File: config.mk
export PLATFORM = ihp-sg13g2
export DESIGN_NAME = sram_bus_sched
export DESIGN_NICKNAME = d
export VERILOG_FILES = /design/src/rtl/sram_bus_sched.sv
export SDC_FILE = /design/constraint.sdc
export NUM_CORES = 1
export LEC_CHECK = 0
export CAP_MARGIN = 30
export CORE_ASPECT_RATIO = 1.4
export CORE_MARGIN = 35
export CORE_UTILIZATION = 65
export DETAILED_ROUTE_END_ITERATION = 10
export DONT_BUFFER_PORTS = 1
export GPL_ROUTABILITY_DRIVEN = 0
export MAX_ROUTING_LAYER = Metal4
export PLACE_DENSITY = 0.85
export SYNTH_ARGS = -nofsm -noshare
export SYNTH_HDL_FRONTEND = slang
export SYNTH_SLANG_ARGS = --single-unit
File: constraint.sdc
create_clock -name clk6x -period 3.44 [get_ports clk6x]
set_input_delay 0.344 -clock clk6x [delete_from_list [all_inputs] [get_ports clk6x]]
set_output_delay 0.344 -clock clk6x [all_outputs]
set_load 0.01 [all_outputs]
File: src/rtl/sram_bus_sched.sv
// External SRAM cycle sequencer: CPU has absolute priority, ICD and DMA share
// the remaining slots round-robin. Every access is SETUP, STROBE_CYC strobe cycles, HOLD.
module sram_bus_sched #(
  parameter int ADDR_W     = 21,
  parameter int STROBE_CYC = 2
) (
  input  logic              clk6x,
  input  logic              rst,
  input  logic              cpu_req,
  input  logic [ADDR_W-1:0] cpu_addr,
  input  logic              cpu_wr,
  input  logic [7:0]        cpu_wdata,
  output logic              cpu_done,
  input  logic              aux_block,
  input  logic              icd_req,
  input  logic [ADDR_W-1:0] icd_addr,
  input  logic              icd_wr,
  input  logic [7:0]        icd_wdata,
  output logic              icd_ack,
  input  logic              dma_req,
  input  logic [ADDR_W-1:0] dma_addr,
  input  logic              dma_wr,
  input  logic [7:0]        dma_wdata,
  output logic              dma_ack,
  input  logic [7:0]        mem_rdata,
  output logic [7:0]        rdata,
  output logic [ADDR_W-1:0] mem_addr,
  output logic [7:0]        mem_wdata,
  output logic              mem_wdata_oe,
  output logic              m1cs_n,
  output logic              mrd_n,
  output logic              mwr_n
);
  typedef struct packed {
    logic [ADDR_W-1:0] addr;
    logic              wr;
    logic [7:0]        wdata;
  } req_t;

  typedef enum logic [1:0] {IDLE, SETUP, STROBE, HOLD} state_t;
  typedef enum logic [1:0] {OWN_CPU, OWN_ICD, OWN_DMA} own_t;

  localparam logic [2:0] LAST = 3'(STROBE_CYC - 1);

  state_t     state_q, state_d;
  own_t       owner_q, grant_own;
  logic [2:0] cnt_q;
  logic       cur_wr_q;
  logic       cpu_pend_q;
  req_t       pend_q;
  logic       rr_q, rr_d;
  logic       grant;
  req_t       grant_req, cpu_in, icd_in, dma_in;
  logic       arb_ok, icd_v, dma_v, pick_icd, last_strobe, nxt_wr;

  assign cpu_in = '{addr: cpu_addr, wr: cpu_wr, wdata: cpu_wdata};
  assign icd_in = '{addr: icd_addr, wr: icd_wr, wdata: icd_wdata};
  assign dma_in = '{addr: dma_addr, wr: dma_wr, wdata: dma_wdata};

  assign arb_ok = (state_q == IDLE) || (state_q == HOLD);
  // The aux owner still holds its request during its own HOLD; mask it so the
  // same transfer is not granted twice.
  assign icd_v    = icd_req && !(state_q == HOLD && owner_q == OWN_ICD);
  assign dma_v    = dma_req && !(state_q == HOLD && owner_q == OWN_DMA);
  assign pick_icd = icd_v && (!dma_v || !rr_q);
  assign last_strobe = (state_q == STROBE) && (cnt_q == LAST);

  // rr_q: 0 = ICD preferred, 1 = DMA preferred; only moves when both contend.
  always_comb begin
    grant     = 1'b0;
    grant_own = OWN_CPU;
    grant_req = cpu_in;
    rr_d      = rr_q;
    if (arb_ok) begin
      if (cpu_req || cpu_pend_q) begin
        grant     = 1'b1;
        grant_req = cpu_req ? cpu_in : pend_q;
      end else if (!aux_block && (icd_v || dma_v)) begin
        grant     = 1'b1;
        grant_own = pick_icd ? OWN_ICD : OWN_DMA;
        grant_req = pick_icd ? icd_in : dma_in;
        if (icd_v && dma_v) rr_d = pick_icd;
      end
    end
  end

  always_comb begin
    state_d = state_q;
    case (state_q)
      IDLE:    if (grant) state_d = SETUP;
      SETUP:   state_d = STROBE;
      STROBE:  if (cnt_q == LAST) state_d = HOLD;
      HOLD:    state_d = grant ? SETUP : IDLE;
      default: state_d = IDLE;
    endcase
  end

  assign nxt_wr = grant ? grant_req.wr : cur_wr_q;

  always_ff @(posedge clk6x) begin
    if (rst) begin
      state_q      <= IDLE;
      owner_q      <= OWN_CPU;
      cnt_q        <= '0;
      cur_wr_q     <= 1'b0;
      cpu_pend_q   <= 1'b0;
      pend_q       <= '0;
      rr_q         <= 1'b0;
      mem_addr     <= '0;
      mem_wdata    <= '0;
      mem_wdata_oe <= 1'b0;
      m1cs_n       <= 1'b1;
      mrd_n        <= 1'b1;
      mwr_n        <= 1'b1;
      rdata        <= '0;
      cpu_done     <= 1'b0;
      icd_ack      <= 1'b0;
      dma_ack      <= 1'b0;
    end else begin
      state_q <= state_d;
      rr_q    <= rr_d;
      cnt_q   <= (state_q == STROBE) ? cnt_q + 3'd1 : 3'd0;
      if (grant) begin
        owner_q   <= grant_own;
        cur_wr_q  <= grant_req.wr;
        mem_addr  <= grant_req.addr;
        mem_wdata <= grant_req.wdata;
      end
      // A CPU strobe that is not granted this cycle waits in the pend slot.
      if (grant && grant_own == OWN_CPU) begin
        cpu_pend_q <= 1'b0;
      end else if (cpu_req) begin
        cpu_pend_q <= 1'b1;
        pend_q     <= cpu_in;
      end
      // Pin outputs are registered from the next state so they line up with it.
      m1cs_n       <= (state_d == IDLE);
      mem_wdata_oe <= (state_d != IDLE) && nxt_wr;
      mrd_n        <= !((state_d == STROBE) && !nxt_wr);
      mwr_n        <= !((state_d == STROBE) && nxt_wr);
      if (last_strobe && !cur_wr_q) rdata <= mem_rdata;
      cpu_done <= last_strobe && (owner_q == OWN_CPU);
      icd_ack  <= last_strobe && (owner_q == OWN_ICD);
      dma_ack  <= last_strobe && (owner_q == OWN_DMA);
    end
  end
endmodule

* Word-level counts from Yosys, hierarchy flattened
Index checks and enable logic that the tools add are counted. Widths: inputs -> output; s select.
Operators by class: add/sub/neg operators 1, eq/ne operators 7, muxes and demuxes 17, bitwise gates (word level) 2, reductions and logical operators 37
Operator list (number):
- $mux 30 | 5
- $logic_and 1x1->1 | 16
- $mux 2 | 6
- $logic_not 1->1 | 9
- $eq 2x2->1 const B | 4
- $logic_not 2->1 | 4
- $pmux 2 s4 | 1
- $mux 1 | 5
- $eq 2x1->1 const B | 2
- $logic_or 1x1->1 | 4
- $reduce_and 4->1 | 1
- $reduce_or 2->1 | 2
- $add 3x1->3 const B | 1
- $eq 3x1->1 const B | 1
- $not 1->1 | 2
- $reduce_bool 2->1 | 1
Word-level totals: register bits after elaboration 84, output and inout bits 44, word-level logic and storage cells 83

* Depth between registers and ports, before layout
Gate-level depths: netlist (run 1).
word-level depth 15, depth in mapped cells 10, gate-level depth less buffers 6

* Worst setup path after synthesis (run 1)
No wires, ideal clock.
kind input -> register, from input port aux_block, to register mem_addr[10], arrival 1.116 ns, required time 3.311 ns, setup slack 2.195 ns, stages 9, buffers on the path 3, cells stage by stage nand2b_1 -> a21o_2 -> nand3_1 -> buf_4 -> and3_2 -> buf_8 -> buf_16 -> nand2b_2 -> o21ai_1
Between the ends: cells in the longest elaborated chain, start to end 5
Ends and longest elaborated chain:
- start: declaration | line 14 | input logic aux_block,
- $logic_not 1->1 * | line 78 | end else if (!aux_block && (icd_v || dma_v)) begin
- $logic_and 1x1->1 * | line 78
- $mux 30 / $mux 1 (equally long branches) | line 78
- $mux 30 / $mux 1 (equally long branches) | line 75 | if (cpu_req || cpu_pend_q) begin
- $mux 30 / $mux 1 (equally long branches) | line 74 | if (arb_ok) begin
- end signal: assignment | line 126 | mem_addr <= grant_req.addr;
- end: declaration | line 27 | output logic [ADDR_W-1:0] mem_addr,
Every way passes the cells marked *; elsewhere a longest branch is shown, timed or not. A chain may end at the register's enable or synchronous reset.

* Worst setup path after layout (run 1)
from register state_q[1], to register mem_addr[20]
Between the ends: cells in the longest elaborated chain, start to end 11
Ends and longest elaborated chain:
- start: declaration | line 45 | state_t state_q, state_d;
- start signal: assignment | line 120 | state_q <= state_d;
- $eq 2x2->1 | line 60, 63, 64
- $logic_and 1x1->1 | line 64 | assign dma_v = dma_req && !(state_q == HOLD && owner_q == OWN_DMA);
- $logic_not 1->1 | line 64
- $logic_and 1x1->1 | line 64
- $logic_not 1->1 | line 65 | assign pick_icd = icd_v && (!dma_v || !rr_q);
- $logic_or 1x1->1 | line 65
- $logic_and 1x1->1 | line 65
- $mux 30 | line 81 | grant_req = pick_icd ? icd_in : dma_in;
- $mux 30 | line 78
- $mux 30 | line 75
- $mux 30 | line 74
Several ways; a longest one is shown, not always the timed one.

==> metrics.cfg, run 1 <==
[worst_setup_path]
max_stage_delay_ps = 260
r2r-end = mem_addr[20]
crit_path_start_kind = flip-flop
cp_slowest_cell = dfrbpq_1
cp_cell_sequence = nand2_1 > o21ai_1 > nand3_1 > and3_2 > buf_1 > buf_1 > nand2b_1 > o21ai_1
path_class = reg -> reg
cp.required_ps = 3650
crit_fanout = 8
rr_worst_depth = 8
reg2reg_from = state_q[1]
crit_path_end_kind = flip-flop
cp.arrival_ps = 1860
r2r_slack_ps = 1790

[pwr]
seqPwrFrac = 0.615
leakage_nw = 227
power_density_nw_per_um2 = 302
p_comb_frac = 0.155
power_frac_clock = 0.229
peakVddDrop_mv = 3.12
internal_power_mw = 2.06
power.total_mw = 2.69
switching_share = 0.231
p_switching_uw = 622

[floorplan]
start_util = 0.668
num_io_pins = 148
die_x_um = 164
dieHeight_um = 202
coreArea_um2 = 12000
dieArea_um2 = 33000
taps = 0
rows = 34

[drt]
num_vias = 3707
routed_wirelength_um = 19300
drtAntennaViolNets = 0
drt_iter0_markers = 247
firstDrtPassIters = 4
drc = 0
routed_via_density = 5.98
wire_per_inst_um = 31.1

[clocking]
path_clk_slew_ps = 30
clockRootBuffer = buf_4
cts_buffers = 17
cts_htree_levels = 4
clock-sinks = 84
cts_tree = built
clock_latency_ps = 340
ctsHoldBuffers = 0
post_cts_resized = 0
clk_path_buf_depth = 2
cts_setup_buffers = 0

[sta]
finClkSkew_ps = 5.76
max_freq_ghz = 0.607
whs_ps = 62.5
min_period_over_period = 0.479
worstMarginPinSlew_ps = 274
drv_fanout = 1
setup-violations-final = 0
fin_crit_ps = 1650
rsz0062_at_grt = no
fin_tns_setup_ps = 0
drv_slew = 0
max_slew_margin = 0.891
finalHoldViolCount = 0

[logic_synthesis]
syn-mean-instance-area_um2 = 15.5
syn-cell-area_um2 = 8030
ys_ff_latch = 84
yosysSeqAreaShare = 0.512
yosys_warnings = 1
postSynthCellCount = 519
synth_cell_types = 32

[layout]
drive_gt1_frac = 0.0532
layout.nets = 714
areaGrowthSynthToFinish_pct = 10.8
fill_cells = 588
antenna_cells = 0

[run_status]
violations = fanout limit
status = finished with violations

[min_path]
whs_path_depth = 1
hp-class = in -> reg
min_from = rst
holdPathEnd = owner_q[1]

[global_route]
grt_pass1_wl_um = 27700
grt_pass1_vias = 3556
grt_max_degree = 65
overflow = 0
antenna_found_initial = 0
track_usage = 0.109

[placement]
io_buffers = 0
dp_hpwl_um = 16200

[run]
max_cap_viol_count = 0

==> worst max-delay path, delay by kind of cell, from the launching register on <==
| family | cells | cell delay [ps] |
|---|---|---|
| and+or+nand+nor | 4 | 650 |
| buffers and inverters | 2 | 350 |
| AOI/OAI and AO/OA | 2 | 260 |
| DFF | 1 | 260 |
==> synth_stat cells (all sizes together) <==
| cell type | number | area share |
|---|---|---|
| nand3b | 1 | 0.0016 |
| nor4 | 1 | 0.0014 |
| buf | 45 | 0.055 |
| nor2b | 5 | 0.0056 |
| xnor2 | 2 | 0.0036 |
| nand3 | 3 | 0.0034 |
| nand2b | 35 | 0.047 |
| a21o | 2 | 0.0034 |
| xor2 | 2 | 0.0036 |
| a21oi | 102 | 0.12 |
| inv | 34 | 0.023 |
| or4 | 1 | 0.0018 |
| and3 | 1 | 0.0016 |
| nor3 | 4 | 0.0045 |
| and2 | 4 | 0.0047 |
| nand2 | 115 | 0.10 |
| dfrbpq | 84 | 0.51 |
| o21ai | 35 | 0.040 |
| a221oi | 31 | 0.056 |
| tiehi | 1 | 0.00090 |
| nor2 | 9 | 0.0086 |
| nand4 | 1 | 0.0014 |
| or2 | 1 | 0.0011 |
==> cells in the final DEF, fill, tap and decap left out, types with 4 or more instances in the layout <==
master    Yosys  layout
nor3_1        4       4
tiehi         1      84
nand2_1     115     115
dfrbpq_1     84      84
nor2_1        8       8
a21oi_1     101     101
nor2b_1       5       5
nand2b_2     11      11
nand2b_1     24      24
o21ai_1      35      35
buf_1        31      34
buf_8         3      16
a221oi_1     31      31
inv_1        34      46
==> per-stage QoR <==
step,instance area (um^2),setup WS (ps),util,std cells
2_1_floorplan,8630,2190,-,602
3_3_place_gp,8440,1890,0.702,591
3_5_place_dp,8440,1800,0.702,591
4_1_cts,8900,1840,0.740,620
5_1_grt,8900,1670,0.740,620
6_report,8900,1790,0.740,620
==> cells by family (layout without fill, tap and decap cells) <==
group                  Yosys count  after routing  synth area share
AO/OA/AOI/OAI                  170            170             0.215
other                            1             84          0.000904
XOR/XNOR                         4              4           0.00723
flip-flops                      84             84             0.512
buffers and inverters           79             97            0.0782
AND/OR/NAND/NOR                181            181             0.187
==> state kept, by name (all words and copies together) (netlist names), 2 cells and up <==
| register | count |
|---|---|
| cnt_q | 3 |
| mem_addr | 21 |
| mem_wdata | 8 |
| owner_q | 2 |
| pend_q | 30 |
| rdata | 8 |
| state_q | 2 |
==> metal layers <==
| metal | track usage | vias up | wire [um] |
|---|---|---|---|
| Metal3 | 0.121 | 90 | 8420 |
| Metal4 | 0 | 0 | 501 |
| Metal2 | 0.202 | 1689 | 10300 |
| Metal5 | - | - | 0 |
| Metal1 | - | 1928 | - |
==> area by class of cell <==
class / count / area [um^2] / area share
inverter: 34 / 185 / 0.0208
timing repair buffer: 34 / 247 / 0.0277
tie: 84 / 610 / 0.0685
sequential: 84 / 4120 / 0.463
multi-input combinational: 355 / 3280 / 0.369
clock buffer: 17 / 392 / 0.0441
clock inverter: 12 / 65.3 / 0.00734
==> worst max-delay path by stage <==
stage                          start           end  slack, ps  cells after the start
after floorplan            aux_block  mem_addr[10]       2190                      9
after global placement     aux_block  mem_addr[20]       1890                      8
after detailed placement     icd_req  mem_addr[20]       1800                      8
after CTS                 state_q[1]  mem_addr[20]       1840                      8
after global routing      state_q[1]  mem_addr[13]       1670                      8
final                     state_q[1]  mem_addr[20]       1790                      8
==> power by group through the flow <==
stage	sequential [mW]	clock [mW]	combinational (mW)
after floorplan	1.62	0	0.371
after global placement	1.67	0	0.390
after detailed placement	1.67	0	0.410
after CTS	1.66	0.627	0.412
after global routing	1.67	0.665	0.467
final	1.65	0.616	0.417
Power figures use the tool's default switching activity.
==> inputs of run 2 (changes only) <==
--- a/config.mk
+++ b/config.mk
@@ -8,12 +8,12 @@
 export CAP_MARGIN = 30
 export CORE_ASPECT_RATIO = 1.4
 export CORE_MARGIN = 35
-export CORE_UTILIZATION = 65
+export CORE_UTILIZATION = 62
 export DETAILED_ROUTE_END_ITERATION = 10
 export DONT_BUFFER_PORTS = 1
 export GPL_ROUTABILITY_DRIVEN = 0
 export MAX_ROUTING_LAYER = Metal4
-export PLACE_DENSITY = 0.85
+export PLACE_DENSITY = 0.81
 export SYNTH_ARGS = -nofsm -noshare
 export SYNTH_HDL_FRONTEND = slang
 export SYNTH_SLANG_ARGS = --single-unit
==> constraint.sdc (replaced) <==
create_clock -name clk6x -period 1.75 [get_ports clk6x]
set_input_delay 0.175 -clock clk6x [delete_from_list [all_inputs] [get_ports clk6x]]
set_output_delay 0.175 -clock clk6x [all_outputs]
set_load 0.01 [all_outputs]
==> run 2 against run 1 <==
- the run still ends with fanout limit unresolved
- total power is 100% higher
- hold slack worse by 33 ps
- sequential share of layout area is 3.7 points lower
- first-iteration DRC count is 27% higher
- final cell count is 8.4% higher
- utilization is 4.4 points higher
- register-to-register slack worse by 1600 ps
==> metrics.cfg, run 2 (same netlist as run 1, synthesis figures left out) <==
[run_status]
status = finished with violations  ; unchanged
violations = fanout limit  ; unchanged

[floorplan]
die_x_um = 166  ; was 164 um
taps = 0  ; unchanged
dieArea_um2 = 34000  ; was 33,000 um^2
coreArea_um2 = 12300  ; was 12,000 um^2
dieHeight_um = 205  ; was 202 um
start_util = 0.651  ; was 0.668
num_io_pins = 148  ; unchanged
rows = 34  ; unchanged

[sta]
min_period_over_period = 0.887  ; was 0.479
fin_tns_setup_ps = 0  ; unchanged
drv_fanout = 1  ; unchanged
drv_slew = 0  ; unchanged
max_freq_ghz = 0.644  ; was 0.607 GHz
finalHoldViolCount = 0  ; unchanged
worstMarginPinSlew_ps = 433  ; was 274 ps
setup-violations-final = 0  ; unchanged
finClkSkew_ps = 4.42  ; was 5.76 ps
rsz0062_at_grt = no  ; unchanged
fin_crit_ps = 1550  ; was 1650 ps
max_slew_margin = 0.827  ; was 0.891
final.setup.worst_slack_ps = 198  ; was 1790 ps

[placement]
dp_slack_ps = 293  ; was 1800 ps
place_inst = 593  ; was 591
dp_hpwl_um = 15800  ; was 16,200 um
io_buffers = 0  ; unchanged

[layout]
stdcell_count = 672  ; was 620
top_regs = pend_q: 30 flops, mem_addr: 21 flops  ; unchanged
final_common_cell = nand2_1  ; unchanged
drive_gt1_frac = 0.0565  ; was 0.0532
top_register = pend_q  ; unchanged
fill_cells = 532  ; was 588
layout.nets = 766  ; was 714
largest_register_ffs = 30  ; unchanged
areaGrowthSynthToFinish_pct = 20.4  ; was 10.8%
antenna_cells = 0  ; unchanged
final_cell_mix = nand2_1, a21oi_1, dfrbpq_1, tiehi, inv_1  ; unchanged
finalCoreUtilization = 0.784  ; was 0.740

[clocking]
cts_htree_levels = 4  ; unchanged
clockRootBuffer = buf_4  ; unchanged
cts_buffers = 17  ; unchanged
clk_path_buf_depth = 2  ; unchanged
clock_latency_ps = 330  ; was 340 ps
clock-sinks = 84  ; unchanged
post_cts_resized = 0  ; unchanged
path_clk_slew_ps = 40  ; was 30 ps
cts_tree = built  ; unchanged
cts_setup_buffers = 0  ; unchanged

[pwr]
p_switching_mw = 1.26  ; was 622 uW
power_density_nw_per_um2 = 557  ; was 302 nW/um^2
power.total_mw = 5.38  ; was 2.69 mW
p_comb_frac = 0.169  ; was 0.155
peakVddDrop_mv = 9.81  ; was 3.12 mV
power_frac_clock = 0.227  ; was 0.229
leakage_nw = 220  ; was 227 nW
seqPwrFrac = 0.604  ; was 0.615
internal_power_mw = 4.12  ; was 2.06 mW
switching_share = 0.234  ; was 0.231

[worst_setup_path]
cp.required_ps = 1950  ; was 3650 ps
crit_path_start_kind = flip-flop  ; unchanged
cp.arrival_ps = 1750  ; was 1860 ps
crit_path_end_kind = flip-flop  ; unchanged
path_class = reg -> reg  ; unchanged
crit_fanout = 8  ; unchanged

[drt]
routed_wirelength_um = 21000  ; was 19,300 um
drtAntennaViolNets = 0  ; unchanged
drt_iter0_markers = 313  ; was 247
num_vias = 4076  ; was 3,707
wire_per_inst_um = 31.3  ; was 31.1 um
drc = 0  ; unchanged
firstDrtPassIters = 4  ; unchanged
routed_via_density = 6.07  ; was 5.98

[global_route]
grt_max_degree = 65  ; unchanged
antenna_found_initial = 0  ; unchanged
track_usage = 0.111  ; was 0.109
grt_pass1_vias = 3754  ; was 3,556
grt_pass1_wl_um = 30000  ; was 27,700 um
overflow = 0  ; unchanged

[run]
max_cap_viol_count = 0  ; unchanged

[min_path]
hp-class = in -> reg  ; unchanged

## run 2: cell type report
| class | count | area [um^2] | area share |
|---|---|---|---|
| sequential | 84 | 4120 | 0.426 |
| tie | 84 | 610 | 0.0631 |
| inverter | 34 | 185 | 0.0191 |
| clock buffer | 17 | 392 | 0.0405 |
| timing repair buffer | 86 | 1020 | 0.105 |
| multi-input combinational | 355 | 3280 | 0.339 |
| clock inverter | 12 | 65.3 | 0.00676 |
## run 2: worst paths after layout
path / startpoint / end / slack (ps) / depth (start not counted)
max: state_q[1] / mem_wdata[6] / 200 / 8
min: icd_wdata[1] / mem_wdata[1] / 30 / 2
min reg2reg: cnt_q[0] / cnt_q[0] / 300 / 1
max reg2reg: state_q[1] / mem_wdata[6] / 200 / 8
## run 2: critical path, cell delays in order, from the launching register on
cell      delay (ps)
dfrbpq_1         260
nand2_1          110
o21ai_1          180
nand3_1          240
a21oi_2          170
buf_2            170
buf_4            140
nand2_1           70
o21ai_1           60
## run 2: what timing repair did
| item | CTS | global route |
|---|---|---|
| hold buffers | 40 | 2 |
| endpoints found under the hold margin | 45 | 1 |
| setup endpoints to repair | 0 | 0 |
## run 2: per-layer routing
| metal | up-vias | global-route usage | wire length (um) |
|---|---|---|---|
| Metal5 | - | - | 0 |
| Metal4 | 0 | 0.00362 | 1050 |
| Metal3 | 161 | 0.117 | 8760 |
| Metal2 | 1883 | 0.212 | 11200 |
| Metal1 | 2032 | - | - |
## run 2: power groups by stage
stage	sequential (mW)	combinational, mW	clock (mW)
after floorplan	3.19	0.729	0
after global placement	3.27	0.782	0
after detailed placement	3.28	0.810	0
after CTS	3.26	0.882	1.24
after global routing	3.28	1.01	1.31
final	3.25	0.911	1.22
## run 2: through the flow
stage,instance area [um^2],hold WS (ps)
after floorplan,8630,255
after global placement,8470,261
after detailed placement,8470,267
after CTS,9580,12.7
after global routing,9670,12.0
final,9670,29.7
==> inputs of run 3 (changes only) <==
--- a/config.mk
+++ b/config.mk
@@ -7,12 +7,11 @@
 export LEC_CHECK = 0
 export CAP_MARGIN = 30
 export CORE_ASPECT_RATIO = 1.4
-export CORE_MARGIN = 35
+export CORE_MARGIN = 20
 export CORE_UTILIZATION = 62
 export DETAILED_ROUTE_END_ITERATION = 10
 export DONT_BUFFER_PORTS = 1
 export GPL_ROUTABILITY_DRIVEN = 0
-export MAX_ROUTING_LAYER = Metal4
 export PLACE_DENSITY = 0.81
 export SYNTH_ARGS = -nofsm -noshare
 export SYNTH_HDL_FRONTEND = slang
==> run 3 against run 2 <==
- the flow still finishes with violations (fanout limit)
- maximum frequency down 6.3%
- utilization down 0.38 points
- sequential power about the same
- clock-buffer cell count unchanged
- first-iteration DRC count down 12%
- critical path depth down 1
- flip-flop and latch count unchanged
- sequential share of layout area up 0.21 points
- largest cell class unchanged
==> metrics.cfg, run 3 (same netlist as run 1, synthesis figures left out) <==
[drt]
routed_wirelength_um = 18600  ; was 21,000 um
wl_metal4_um = 949  ; was 1050 um
drt_iter0_markers = 277  ; was 313
firstDrtPassIters = 4  ; unchanged
drc = 0  ; unchanged
routed_via_density = 6.00  ; was 6.07
wl_metal2_um = 10300  ; was 11,200 um
num_vias = 4011  ; was 4,076
wl_metal3_um = 7370  ; was 8760 um
wire_per_inst_um = 27.8  ; was 31.3 um
drtAntennaViolNets = 0  ; unchanged

[clocking]
clk_path_buf_depth = 2  ; unchanged
cts_tree = built  ; unchanged
clock_latency_ps = 330  ; about the same
cts_setup_buffers = 0  ; unchanged
clockRootBuffer = buf_4  ; unchanged
cts_buffers = 17  ; unchanged
clock-sinks = 84  ; unchanged
path_clk_slew_ps = 30  ; was 40 ps
cts_htree_levels = 4  ; unchanged

[sta]
drv_fanout = 1  ; unchanged
finClkSkew_ps = 3.06  ; was 4.42 ps
drv_slew = 0  ; unchanged
worstMarginPinSlew_ps = 320  ; was 433 ps
whs_ps = 27.9  ; was 29.7 ps
fin_crit_ps = 1660  ; was 1550 ps
finalHoldViolCount = 0  ; unchanged
setup-violations-final = 0  ; unchanged
max_slew_margin = 0.872  ; was 0.827
fin_tns_setup_ps = 0  ; unchanged
max_freq_ghz = 0.604  ; was 0.644 GHz
rsz0062_at_grt = no  ; unchanged
min_period_over_period = 0.946  ; was 0.887

[floorplan]
rows = 34  ; unchanged
dieHeight_um = 175  ; was 205 um
dieArea_um2 = 23800  ; was 34,000 um^2
die_x_um = 136  ; was 166 um
coreArea_um2 = 12300  ; unchanged
start_util = 0.651  ; unchanged
num_io_pins = 148  ; unchanged
taps = 0  ; unchanged

[worst_setup_path]
path_class = reg -> reg  ; unchanged
crit_fanout = 8  ; unchanged
cp.arrival_ps = 1870  ; was 1750 ps
cp.required_ps = 1970  ; was 1950 ps
crit_path_start_kind = flip-flop  ; unchanged
crit_path_end_kind = flip-flop  ; unchanged

[layout]
top_register = pend_q  ; unchanged
layout.nets = 762  ; was 766
largest_register_ffs = 30  ; unchanged
final_cell_mix = nand2_1, a21oi_1, dfrbpq_1, tiehi, inv_1  ; unchanged
areaGrowthSynthToFinish_pct = 19.8  ; was 20.4%
top_regs = pend_q: 30 flops, mem_addr: 21 flops  ; unchanged
final_common_cell = nand2_1  ; unchanged
antenna_cells = 0  ; unchanged
fill_cells = 517  ; was 532
stdcell_count = 668  ; was 672
drive_gt1_frac = 0.0569  ; was 0.0565

[run_status]
violations = fanout limit  ; unchanged
status = finished with violations  ; unchanged

[min_path]
hp-class = in -> reg  ; unchanged

[global_route]
metal2_usage = 0.287  ; was 0.212
track_usage = 0.105  ; was 0.111
use_metal4 = 0  ; was 0.00362
overflow = 0  ; unchanged
grt_pass1_wl_um = 26900  ; was 30,000 um
antenna_found_initial = 0  ; unchanged
grt_pass1_vias = 3692  ; was 3,754
metal3_usage = 0.145  ; was 0.117
gr-max-usage-layer = Metal2  ; unchanged
grt_max_degree = 65  ; unchanged

[pwr]
leakage_nw = 226  ; was 220 nW
peakVddDrop_mv = 4.82  ; was 9.81 mV
power_density_nw_per_um2 = 556  ; was 557 nW/um^2
power.total_mw = 5.35  ; was 5.38 mW

[run]
max_cap_viol_count = 0  ; unchanged

[placement]
place_inst = 591  ; was 593
io_buffers = 0  ; unchanged
dp_hpwl_um = 13600  ; was 15,800 um

-- run 3: cell types whose count changed in the layout (fill, tap and decap cells not counted) --
cell | previous run | this run
buf_1 | 39 | 37
dlygate4sd3_1 | 42 | 40
-- run 3: per-layer routing --
| layer | part of all wire | vias to the layer above |
|---|---|---|
| Metal1 | - | 2023 |
| Metal2 | 0.55 | 1827 |
| Metal5 | 0.00016 | - |
| Metal4 | 0.051 | 2 |
| Metal3 | 0.40 | 159 |
-- run 3: layout make-up --
| type | instances | area (um^2) | share of cell area |
|---|---|---|---|
| flip-flops and latches | 84 | 4120 | 0.428 |
| multi-input cells | 355 | 3280 | 0.341 |
| repair buffers | 82 | 973 | 0.101 |
| tie cells | 84 | 610 | 0.0634 |
| clock buffers | 17 | 392 | 0.0407 |
| inverters | 34 | 185 | 0.0192 |
| clock inverters | 12 | 65.3 | 0.00679 |
-- run 3: metrics by stage --
stage,utilization,instance area (um^2),worst slack [ps]
finish,0.780,9620,93.7
CTS,0.775,9560,82.1
global route,0.780,9620,5.25
global placement,0.685,8450,358
detailed placement,0.685,8450,261
floorplan,-,8630,580
-- run 3: path summary, 6_finish.rpt --
kind                      from           end  slack [ps]  cells past startpoint
hold / removal    icd_addr[14]  mem_addr[14]          30                      2
setup / recovery    state_q[0]     pend_q[6]          90                      7
hold reg to reg       cnt_q[0]      cnt_q[0]         290                      1
setup reg to reg    state_q[0]     pend_q[6]          90                      7
-- run 3: worst max-delay path: stages (launching register included) --
cell           delay (ps)
dfrbpq_1              260
xor2_1                210
nand2_1               200
buf_1                 170
buf_1                 170
nand2_1                70
a21oi_1                70
dlygate4sd3_1         380
-- run 3: what timing repair did --
action | 4_1_cts | 5_1_grt
hold buffers | 40 | 0
setup endpoints to repair | 0 | 1
hold endpoints to repair | 45 | 0
resized for setup | 0 | 1
-- run 3: power breakdown --
group / switching, mW / internal [mW]
Sequential: 0.193 / 3.04
Combinational: 0.533 / 0.363
Clock: 0.504 / 0.710
